[src/rtl/arpas_pkg.sv]
// ---------------------------------------------------------------------------
// arpas_pkg
// Shared types and constants for the ARPAS frame collector slice.
//   CW_DEFAULT : default per-channel count width in bits
//   N_CH       : number of demux channels collected per frame
//   chan_t     : 2-bit channel index carried alongside each output word
//   state_t    : collector FSM states (IDLE = buffer empty, SEND = frame held)
// ---------------------------------------------------------------------------
package arpas_pkg;

   localparam int CW_DEFAULT = 8;
   localparam int N_CH       = 4;

   typedef logic [1:0] chan_t;

   typedef enum logic {
      IDLE = 1'b0,
      SEND = 1'b1
   } state_t;

endpackage

[src/rtl/arpas_frame_collector_sync2.sv]
// ---------------------------------------------------------------------------
// arpas_sync2
// Plain two-flop synchronizer for a single asynchronous bit.
//   c : destination clock
//   r : asynchronous active-high reset (both stages cleared)
//   d : asynchronous input
//   q : synchronized output, two c edges after d settles
// Every input of the collector goes through an identical copy so that the
// step strobe and the channel bits keep the same latency.
// ---------------------------------------------------------------------------
module arpas_sync2 (
   input  logic c,
   input  logic r,
   input  logic d,
   output logic q
);

   logic meta_q, meta_d;
   logic sync_q, sync_d;

   always_comb begin
      meta_d = d;
      sync_d = meta_q;
   end

   always_ff @(posedge c or posedge r) begin
      if (r) begin
         meta_q <= 1'b0;
         sync_q <= 1'b0;
      end else begin
         meta_q <= meta_d;
         sync_q <= sync_d;
      end
   end

   assign q = sync_q;

endmodule

[src/rtl/arpas_frame_collector.sv]
// ---------------------------------------------------------------------------
// arpas_frame_collector
// Counts, per demux channel, the c cycles that channel is high during one
// frame (four rising edges of the step strobe inc). At the end of a frame
// the four counts are copied into a buffer and streamed out as four words
// (channel 0..3) over a valid/ready handshake. A frame that completes while
// the previous one is still being sent is dropped and flagged in overrun.
//   c                     : clock
//   r                     : asynchronous active-high reset
//   inc                   : step strobe, asynchronous to c
//   ch00, ch01, ch10, ch11: demux outputs, asynchronous to c
//   out_data/out_chan     : offered word and its channel index
//   out_valid/out_ready   : output handshake
//   overrun               : sticky dropped-frame flag, cleared only by reset
// ---------------------------------------------------------------------------
module arpas_frame_collector
   import arpas_pkg::*;
#(
   parameter int CW = CW_DEFAULT
) (
   input  logic          c,
   input  logic          r,
   input  logic          inc,
   input  logic          ch00,
   input  logic          ch01,
   input  logic          ch10,
   input  logic          ch11,
   output logic [CW-1:0] out_data,
   output chan_t         out_chan,
   output logic          out_valid,
   input  logic          out_ready,
   output logic          overrun
);

   logic        inc_s;
   logic [3:0]  ch_s;

   arpas_sync2 u_sync_inc  (.c(c), .r(r), .d(inc),  .q(inc_s));
   arpas_sync2 u_sync_ch00 (.c(c), .r(r), .d(ch00), .q(ch_s[0]));
   arpas_sync2 u_sync_ch01 (.c(c), .r(r), .d(ch01), .q(ch_s[1]));
   arpas_sync2 u_sync_ch10 (.c(c), .r(r), .d(ch10), .q(ch_s[2]));
   arpas_sync2 u_sync_ch11 (.c(c), .r(r), .d(ch11), .q(ch_s[3]));

   logic          inc_prev_q, inc_prev_d;
   logic          edge_q, edge_d;
   logic [1:0]    step_q, step_d;
   logic [CW-1:0] live_q [N_CH];
   logic [CW-1:0] live_d [N_CH];
   logic [CW-1:0] buf_q  [N_CH];
   logic [CW-1:0] buf_d  [N_CH];
   state_t        state_q, state_d;
   chan_t         k_q, k_d;
   logic          out_valid_q, out_valid_d;
   logic [CW-1:0] out_data_q, out_data_d;
   chan_t         out_chan_q, out_chan_d;
   logic          overrun_q, overrun_d;

   logic          frame_done;
   logic          handshake;
   logic          last_hs;

   // Next-state logic. The detected inc edge is registered once (edge_q),
   // which together with the two synchronizer stages and the output register
   // gives four c cycles from a settled inc edge to out_valid.
   always_comb begin
      inc_prev_d = inc_s;
      edge_d     = inc_s & ~inc_prev_q;

      frame_done = edge_q && (step_q == 2'd3);
      step_d     = edge_q ? step_q + 2'd1 : step_q;

      // On frame_done the counter restarts from this cycle's channel bit, so
      // the cycle that closes the frame belongs to the next frame.
      for (int i = 0; i < N_CH; i++) begin
         if (frame_done) begin
            live_d[i] = {{(CW-1){1'b0}}, ch_s[i]};
         end else if (ch_s[i] && (live_q[i] != {CW{1'b1}})) begin
            live_d[i] = live_q[i] + CW'(1);
         end else begin
            live_d[i] = live_q[i];
         end
      end

      handshake = (state_q == SEND) && out_ready;
      last_hs   = handshake && (k_q == 2'd3);

      state_d   = state_q;
      k_d       = k_q;
      buf_d     = buf_q;
      overrun_d = overrun_q;

      unique case (state_q)
         IDLE: begin
            if (frame_done) begin
               buf_d   = live_q;
               state_d = SEND;
               k_d     = 2'd0;
            end
         end
         SEND: begin
            if (handshake) begin
               k_d = k_q + 2'd1;
            end
            // A frame finishing exactly on the last handshake is taken
            // straight into the buffer instead of being dropped.
            if (last_hs) begin
               if (frame_done) begin
                  buf_d   = live_q;
                  state_d = SEND;
                  k_d     = 2'd0;
               end else begin
                  state_d = IDLE;
               end
            end else if (frame_done) begin
               overrun_d = 1'b1;
            end
         end
         default: begin
            state_d = IDLE;
         end
      endcase

      out_valid_d = (state_d == SEND);
      out_data_d  = (state_d == SEND) ? buf_d[k_d] : '0;
      out_chan_d  = (state_d == SEND) ? k_d : 2'd0;
   end

   // All state, including the registered outputs, in one clocked block.
   always_ff @(posedge c or posedge r) begin
      if (r) begin
         inc_prev_q  <= 1'b0;
         edge_q      <= 1'b0;
         step_q      <= 2'd0;
         for (int i = 0; i < N_CH; i++) begin
            live_q[i] <= '0;
            buf_q[i]  <= '0;
         end
         state_q     <= IDLE;
         k_q         <= 2'd0;
         out_valid_q <= 1'b0;
         out_data_q  <= '0;
         out_chan_q  <= 2'd0;
         overrun_q   <= 1'b0;
      end else begin
         inc_prev_q  <= inc_prev_d;
         edge_q      <= edge_d;
         step_q      <= step_d;
         live_q      <= live_d;
         buf_q       <= buf_d;
         state_q     <= state_d;
         k_q         <= k_d;
         out_valid_q <= out_valid_d;
         out_data_q  <= out_data_d;
         out_chan_q  <= out_chan_d;
         overrun_q   <= overrun_d;
      end
   end

   assign out_valid = out_valid_q;
   assign out_data  = out_data_q;
   assign out_chan  = out_chan_q;
   assign overrun   = overrun_q;

endmodule
[config.mk]
export PLATFORM = asap7
export DESIGN_NAME = arpas_frame_collector
export DESIGN_NICKNAME = d
export VERILOG_FILES = /design/src/rtl/arpas_pkg.sv /design/src/rtl/arpas_frame_collector_sync2.sv /design/src/rtl/arpas_frame_collector.sv
export SDC_FILE = /design/constraint.sdc
export NUM_CORES = 1
export LEC_CHECK = 0
export ABC_CLOCK_PERIOD_IN_PS = 185
export BUFFER_PORTS_ARGS = -buffer_cell BUFx2_ASAP7_75t_R
export CAP_MARGIN = 20
export CORE_MARGIN = 1
export CORE_UTILIZATION = 55
export CORNER = BC
export CTS_CLUSTER_SIZE = 24
export DETAILED_ROUTE_END_ITERATION = 12
export PLACE_DENSITY = 0.77
export SLEW_MARGIN = 15
export SYNTH_ARGS = -nofsm -noshare
export SYNTH_HDL_FRONTEND = slang
export SYNTH_SLANG_ARGS = --single-unit
[constraint.sdc]
# times in ps, capacitances in fF
create_clock -name c -period 185 [get_ports c]
set_input_delay 0 -clock c [delete_from_list [all_inputs] [get_ports c]]
set_output_delay 0 -clock c [all_outputs]
set_load 2 [all_outputs]
### Yosys cells after proc, flatten, opt, wreduce, memory -nomap -nowiden

Cells that the tools add are included.

| operators by class | value |
|---|---|
| equal/unequal tests | 6 |
| magnitude comparators | 1 |
| add/sub/neg operators | 6 |
| bitwise operators | 5 |
| muxes and demuxes | 24 |
| reductions and logical operators | 12 |

Operator list:

| cell | number |
|---|---|
| $mux W8 | 11 |
| $mux W32 | 2 |
| $pmux W32 S2 | 1 |
| $add A8 B1 Y8 const B | 4 |
| $ne A8 B8 Y1 const B | 4 |
| $bmux W8 S2 | 1 |
| $mux W2 | 5 |
| $reduce_bool A2 Y1 | 4 |
| $logic_and A1 B1 Y1 | 7 |
| $add A2 B1 Y2 const B | 2 |
| $eq A2 B2 Y1 const B | 2 |
| $pmux W2 S2 | 1 |
| $ge A3 B3 Y1 const B | 1 |
| $not A1 Y1 | 3 |
| $not A2 Y3 | 1 |
| $reduce_and A3 Y1 | 1 |
| $mux W1 | 2 |
| $pmux W1 S2 | 1 |
| $and A1 B1 Y1 | 1 |

| storage, ports and cells | value |
|---|---|
| output and inout port bits | 12 |
| input port bits | 8 |
| register bits after elaboration | 92 |

### Longest topological paths before layout

Gate-level depths: netlist of the first run.

| depth | value |
|---|---|
| depth in word-level cells | 10 |
| gate-level depth with buffers | 7 |
| depth with buffers taken out | 7 |

### By module

A second synthesis of the first run with hierarchy kept.

| second synthesis, totals | value |
|---|---|
| cells, all modules | 400 |
| area, all modules | 64.385 sq um |

By module, submodules not included:

| module | instances | cells each | area each (sq um) |
|---|---|---|---|
| arpas_frame_collector | 1 | 370 | 59.282 |
| arpas_sync2 | 5 | 6 | 1.021 |

### Least setup slack after synthesis of the first run

No wires, ideal clock.

| timing path | value |
|---|---|
| path type | register to register |
| start point | register live_q[18] (netlist bit) |
| end point | register live_q[18] (netlist bit) |
| slack | -30.3 ps |
| period minus slack after synthesis | 215.3 ps |
| stages on the path, launching flop included | 7 |
| arrival time | 200.6 ps |
| library setup time | 14.6 ps |
| cell sequence | DFFASRHQNx1 > OR4x1 > OR5x1 > NAND2x2 > OR3x2 > XOR2x1 > AND2x2 |

| on the way | value |
|---|---|
| word-level cells in the longest chain between the ends | 3 |

RTL lines:

| element | line | RTL |
|---|---|---|
| from (decl) | arpas_frame_collector.sv:47 | `logic [CW-1:0] live_q [N_CH];` |
| from (signal assigned) | arpas_frame_collector.sv:148 | `live_q <= live_d;` |
| $add A8 B1 Y8 or $ne A8 B8 Y1 (tied branches) | arpas_frame_collector.sv:78, arpas_frame_collector.sv:77 |  |
| $mux W8 or $logic_and A1 B1 Y1 (tied branches) | arpas_frame_collector.sv:77 | `end else if (ch_s[i] && (live_q[i] != {CW{1'b1}})) begin` |
| $mux W8 or $reduce_bool A2 Y1 (tied branches) | n/a |  |

Several ways; a longest one is shown, not always the timed one. The select of a mux whose other input is x is not followed.
A chain may end at the register's enable or synchronous reset.

### Worst setup path after layout of the first run

| timing path | value |
|---|---|
| start point | register live_q[18] (netlist bit) |
| end point | register live_q[21] (netlist bit) |

The elaborated chain is that of the path after synthesis.

==> impl_metrics.yaml, run 1 <==
power:
  pwr-share-seq_pct: 34.6
  peakVddDrop_mv: 22.8
  p_int_uw: 2270
  p_comb_share_pct: 49.7
  switchingPower_uw: 1270
  switching_share_pct: 35.8
  p_leak_uw: 0.0418
  clockPowerShare_pct: 15.6
  power.density_nw_per_um2: 43100
sta:
  period_share_pct: 105
  finClkSkew_ps: 4.27
  drv_slew: 0
  finalSetupViolations: 14
  fin_crit_ps: 194
  setup_ws_ps: -8.86
  rsz0062_at_grt: "yes"
  holdWs_ps: 1.78
  hold_viol: 0
  worst_slew_pin_slew_ps: 89.3
  fmax_ghz: 5.16
  maxSlewHeadroom_pct: 72.1
floorplanning:
  num_io_pins: 20
  core_area_um2: 112
  fp.dieH_um: 12.7
  die_w_um: 12.7
  rows: 39
  die-area_um2: 160
  initial_core_util_pct: 55.9
outcome:
  violations: "setup timing"
  status: "finished, violations left"
global_routing:
  grt_start_max_net_pins: 52
  grtUsageTotal_pct: 9.10
  grt_pass1_wl_um: 1920
  grt_pass1_vias: 4091
  grt_overflow_total: 0
clock_network:
  cts-buffers-inserted: 9
  worstSkewPairLatency_ps: 49
  root_buffer: "BUFx4"
  cts_num_sinks: 92
  cts_buffer_depth: 2
  htreeDepth: 3
  clk_pin_slew_ps: 21
  cts_tree: "built"
final_layout:
  drive_above_1_share_pct: 38.3
  area_growth_pct: 31.2
  fin_nets: 603
  diodes: 0
  fin_cells: 678
place:
  post-place-cells: 613
  place_ws_ps: -16.1
  place_hpwl_um: 817
  port_buffers: 19
  place.gp.congestion: 0.539
routing:
  viasPerCell: 6.28
  m2Wirelength_um: 399
  wire_per_inst_um: 1.68
  first_iter_violations: 152
  ant_nets: 0
  vias: 4256
  drc: 0
  drtPass1Iterations: 3
  m4_length_um: 106
  wl_m3_um: 611
  routed_wl_um: 1140
synthesis:
  ys_ff_latch: 92
  syn_area_per_cell_um2: 0.167
  synth_cell_types: 33
  yosys_warnings: 1
  synth_area_um2: 62.6
  yosysSeqAreaShare_pct: 55.7
  synthCells: 375
setup_path:
  worst_setup_path_start_kind: "flop"
  worstReg2RegStart: "live_q[18]$_DFFE_PP0P_"
  crit_start: "live_q[18]$_DFFE_PP0P_"
  worst-setup-path-type: "flop to flop"
  worstPathMaxFanout: 4
  critical_path_arrival_ps: 228
  required_ps: 219
  end_kind: "flop"
run:
  max-cap-violations: 0
min_path:
  hp-class: "input pin to async pin"
## state kept, by name (all words and copies together) (netlist names), 2 cells and up
name / cells
buf_q: 32
k_q: 2
out_data: 8
out_chan: 2
step_q: 2
live_q: 32
## metrics by stage
stage	util [%]	power, µW	cell area [µm²]	TNS [ps]
2_1_floorplan	-	2520	67.2	-213
3_3_place_gp	67.4	2860	75.5	-50.9
3_5_place_dp	67.4	2890	75.5	-95.0
4_1_cts	72.5	3520	81.2	-74.6
5_1_grt	73.3	3660	82.1	-164
6_report	73.3	3540	82.1	-86.1
## path summary, 6_finish.rpt
| check | end | slack (ps) | cells past startpoint |
|---|---|---|---|
| worst max-delay path | live_q[21]$_DFFE_PP0P_ | -9 | 6 |
| worst min-delay path | live_q[7]$_DFFE_PP0P_ | 2 | 6 |
| worst max register to register | live_q[21]$_DFFE_PP0P_ | -9 | 6 |
| worst min register to register | u_sync_ch01.q$_DFF_PP0_ | 31 | 1 |
| max in group asynchronous | buf_q[7]$_DFF_PP0_ | 150 | 6 |
| min in group c | out_chan[0]$_DFF_PP0_ | 6 | 5 |
## synth_stat cells
master	count	area, µm²
AND2x2	28	2.45
OA22x2	3	0.437
BUFx3	4	0.350
BUFx4f	2	0.233
OA31x2	1	0.219
INVx2	1	0.0583
OR2x2	4	0.350
XOR2x1	3	0.525
AND3x1	15	1.31
OAI22x1	8	1.17
OR5x1	4	0.467
XNOR2x2	2	0.321
AND2x4	1	0.146
AO21x1	10	0.875
NOR3x1	1	0.160
NAND2x2	2	0.292
AO221x1	2	0.292
OR3x2	1	0.102
INVx1	35	1.53
NAND2x1	8	0.700
AOI21x1	60	7.00
NOR2x1	8	0.700
TIEHIx1	1	0.0437
OAI21x1	13	1.52
OA21x2	20	2.04
OR3x1	14	1.22
XOR2x2	4	0.642
OA211x2	3	0.350
DFFASRHQNx1	92	34.9
OR4x2	2	0.233
NAND3x1	1	0.160
BUFx2	15	1.09
OR4x1	7	0.714
## logic make-up after synthesis
family / after synthesis / synth area share [%]
XOR/XNOR: 9 / 2.38
other: 1 / 0.0699
buffers and inverters: 57 / 5.22
AO/OA/AOI/OAI: 120 / 22.2
AND/OR/NAND/NOR: 96 / 14.4
flip-flops: 92 / 55.7
## area by class of cell
type | instances | area (µm²)
clock buffer | 14 | 2.03
fill | 548 | 29.9
sequential | 92 | 34.9
clock inverter | 2 | 0.204
timing repair buffer | 139 | 12.3
tie | 92 | 4.02
tap | 78 | 2.27
inverter | 36 | 1.62
multi-input combinational | 225 | 24.7
## power groups by stage
stage	clock, µW	sequential (µW)	combinational (µW)
floorplan	0	1300	1210
CTS	557	1230	1730
global route	578	1240	1840
global placement	0	1240	1620
finish	553	1230	1760
detailed placement	0	1250	1640
## per-layer routing
metal	up-vias	track usage (%)	share of wire (%)
M1	1615	-	-
M2	2398	20.7	35
M3	223	19.5	54
M4	20	2.06	9.3
M5	0	2.33	1.8
M6	0	0	0
M7	-	0	0
## cells in the final DEF, fill, tap and decap left out, drive strengths merged, types with 2 or more instances in the layout
| cell | count |
|---|---|
| AO21 | 10 |
| NOR2 | 8 |
| XOR2 | 7 |
| OA21 | 20 |
| OA211 | 3 |
| XNOR2 | 2 |
| OR3 | 15 |
| INV | 38 |
| AOI21 | 60 |
| OAI22 | 8 |
| OR4 | 9 |
| NAND2 | 10 |
| OR2 | 4 |
| AND2 | 29 |
| TIEHI | 92 |
| BUF | 153 |
| OA22 | 3 |
| OAI21 | 13 |
| AO221 | 2 |
| AND3 | 15 |
| DFFASRHQN | 92 |
| OR5 | 4 |
## repair_timing
action / 4_1_cts / 5_1_grt
pin swaps: 15 / 10
setup endpoints to repair: 19 / 21
setup buffers: 8 / 10
gates cloned: 1 / 0
hold buffers: 30 / 0
endpoints found under the hold margin: 101 / 0
gates resized for setup: 12 / 0
## critical path: stages (launching register included)
cell	delay [ps]
DFFASRHQNx1	46
OR4x1	32
OR5x1	36
NAND2x2	14
OR3x1	19
XOR2x1	17
AND2x2	15
(Power assumes the default switching activity.)
==> run 2: changes to the inputs <==
Settings changed: ABC_AREA set to 1, CORE_UTILIZATION 55 to 56, PLACE_DENSITY 0.77 to 0.78.
==> impl_metrics.yaml, run 2 <==
synthesis:
  synthSimpleGateAreaFrac_pct: 19.5
  synth_cell_types: 26
  postSynth.asyncResetShare_pct: 100
  synth_most_common_cell: "INVx1"
  ys_top_cells_by_area: "DFFASRHQNx1, OAI21x1, AOI21x1, NAND2x1, INVx1"
  synth_top_area_cell: "DFFASRHQNx1"
  syn_area_per_cell_um2: 0.140
  synth_comb_area_leader: "compound AO/OA/AOI/OAI gates"
  yosysSeqAreaShare_pct: 47.0
  synthCells: 529
  synthFlopType: "DFFASRHQNx1"
  ys_top_cells_by_count: "INVx1, DFFASRHQNx1, NAND2x1, OAI21x1, AOI21x1"
  synth_top_area_share_pct: 47.0
  ys_ff_latch: 92
  synthAdderAreaFrac_pct: 0
  yosys_warnings: 1
  synth_area_um2: 74.1
  synth_compound_area_share_pct: 23.5
  synth-xor-area-share_pct: 1.30
clock_network:
  worstSkewPairLatency_ps: 50
  htreeDepth: 3
  cts_buffer_depth: 2
  cts_tree: "built"
  cts_num_sinks: 92
  root_buffer: "BUFx4"
  cts-buffers-inserted: 9
  clk_pin_slew_ps: 21
outcome:
  violations: "setup timing"
  status: "finished, violations left"
sta:
  rsz0062_at_grt: "yes"
  finalSetupViolations: 9
  hold_viol: 0
  period_share_pct: 106
  setup_ws_ps: -11.3
  worst_slew_pin_slew_ps: 81.2
  fin_crit_ps: 196
  finalSetupTns_ps: -65.6
  drv_slew: 0
  maxSlewHeadroom_pct: 74.6
  finClkSkew_ps: 3.71
  fmax_ghz: 5.09
final_layout:
  mostFrequentLayoutCell: "INVx1"
  diodes: 0
  drive_above_1_share_pct: 30.4
  fin_nets: 773
  final_cell_mix: "INVx1, DFFASRHQNx1, TIEHIx1"
  area_growth_pct: 29.9
place:
  place_ws_ps: -4.38
  place_hpwl_um: 1010
  place.gp.congestion: 0.550
  port_buffers: 19
routing:
  routed_wl_um: 1380
  first_iter_violations: 113
  wire_per_inst_um: 1.62
  vias: 5110
  drtPass1Iterations: 3
  drc: 0
  ant_nets: 0
  viasPerCell: 5.98
setup_path:
  worst_path_max_delay_cell: "DFFASRHQNx1"
  crit_path_max_incr_delay_ps: 51
  worst-setup-path-type: "flop to flop"
  end_kind: "flop"
  required_ps: 231
  path_cells: "NOR2x2 -> NAND2x2 -> NOR2x2 -> BUFx6f -> NAND2x1 -> AOI21x1 -> OAI21x1 -> AOI21x1"
  worstPathMaxFanout: 8
  worst_setup_path_start_kind: "flop"
  critical_path_arrival_ps: 242
floorplanning:
  rows: 42
  fp.dieH_um: 13.5
  initial_core_util_pct: 57.1
  die_w_um: 13.5
  die-area_um2: 182
  core_area_um2: 130
  num_io_pins: 20
power:
  clockPowerShare_pct: 14.9
  p_leak_uw: 0.0514
  switching_share_pct: 42.2
  peakVddDrop_mv: 11.8
  p_total_uw: 3670
  pwr-share-seq_pct: 30.1
  p_comb_share_pct: 55.0
  p_int_uw: 2120
  power.density_nw_per_um2: 38100
  switchingPower_uw: 1550
global_routing:
  grt_overflow_total: 0
  grt_start_max_net_pins: 30
  grt_pass1_wl_um: 2270
  grt_pass1_vias: 4860
  grtUsageTotal_pct: 9.83
run:
  max-cap-violations: 0
min_path:
  hp-class: "input pin to flop"
-- run 2: final timing paths --
check                                        startpoint                          end  slack, ps  cells past startpoint
min in group asynchronous                             r         inc_prev_q$_DFF_PP0_          7                      6
hold / removal                                      inc  u_sync_inc.meta_q$_DFF_PP0_          7                      6
max in group asynchronous                             r       live_q[15]$_DFFE_PP0P_        138                      6
setup reg to reg                       edge_q$_DFF_PP0_        out_data[1]$_DFF_PP0_        -11                      8
hold reg to reg            u_sync_ch01.meta_q$_DFF_PP0_      u_sync_ch01.q$_DFF_PP0_         32                      1
setup / recovery                       edge_q$_DFF_PP0_        out_data[1]$_DFF_PP0_        -11                      8
-- run 2: power groups by stage --
stage | Sequential (µW) | Clock (µW) | Combinational [µW]
2_1_floorplan | 1140 | 0 | 1350
3_3_place_gp | 1120 | 0 | 1870
3_5_place_dp | 1130 | 0 | 1900
4_1_cts | 1110 | 550 | 1960
5_1_grt | 1120 | 574 | 2110
6_report | 1100 | 549 | 2020
-- run 2: stage by stage --
stage / cell area, µm² / hold slack (ps) / utilization, % / cells
CTS: 94.2 / 5.37 / 72.6 / 840
global placement: 88.6 / 1.12 / 68.3 / 788
detailed placement: 88.6 / 1.12 / 68.3 / 788
finish: 96.3 / 6.66 / 74.2 / 854
global route: 96.3 / 4.56 / 74.2 / 854
floorplan: 78.4 / -9.97 / - / 620
-- run 2: cell families after synthesis --
logic type | after synthesis
flops | 92
compound gates | 152
simple gates | 152
xor+xnor | 6
buf+inv | 126
other cells | 1
-- run 2: worst max-delay path: cells and delay by family, from the launching register on --
kind                   cells  cell delay (ps)
AOI/OAI and AO/OA          3               29
buffers and inverters      1               26
DFF                        1               51
and+or+nand+nor            4               81
-- run 2: area by class of cell --
cell class | count | area, µm²
sequential | 92 | 34.9
multi-input combinational | 310 | 33.6
fill | 625 | 33.5
timing repair buffer | 151 | 14.2
inverter | 109 | 4.93
tie | 92 | 4.02
tap | 84 | 2.45
clock buffer | 15 | 2.10
clock inverter | 1 | 0.0875
-- run 2: layer usage --
| layer | up-vias | wire (µm) | track usage (%) |
|---|---|---|---|
| M7 | - | 0 | 0 |
| M6 | 0 | 0 | 0 |
| M5 | 0 | 23 | 2.79 |
| M4 | 17 | 127 | 2.32 |
| M3 | 255 | 718 | 19.9 |
| M2 | 2832 | 511 | 23.3 |
| M1 | 2006 | - | - |
-- run 2: what timing repair did --
action,in CTS,in global routing
hold endpoints to repair,30,0
cloned,0,3
setup buffers,5,11
endpoints found under the setup margin,12,30
hold buffers,31,0
gates resized for setup,12,20
pin swaps,6,9
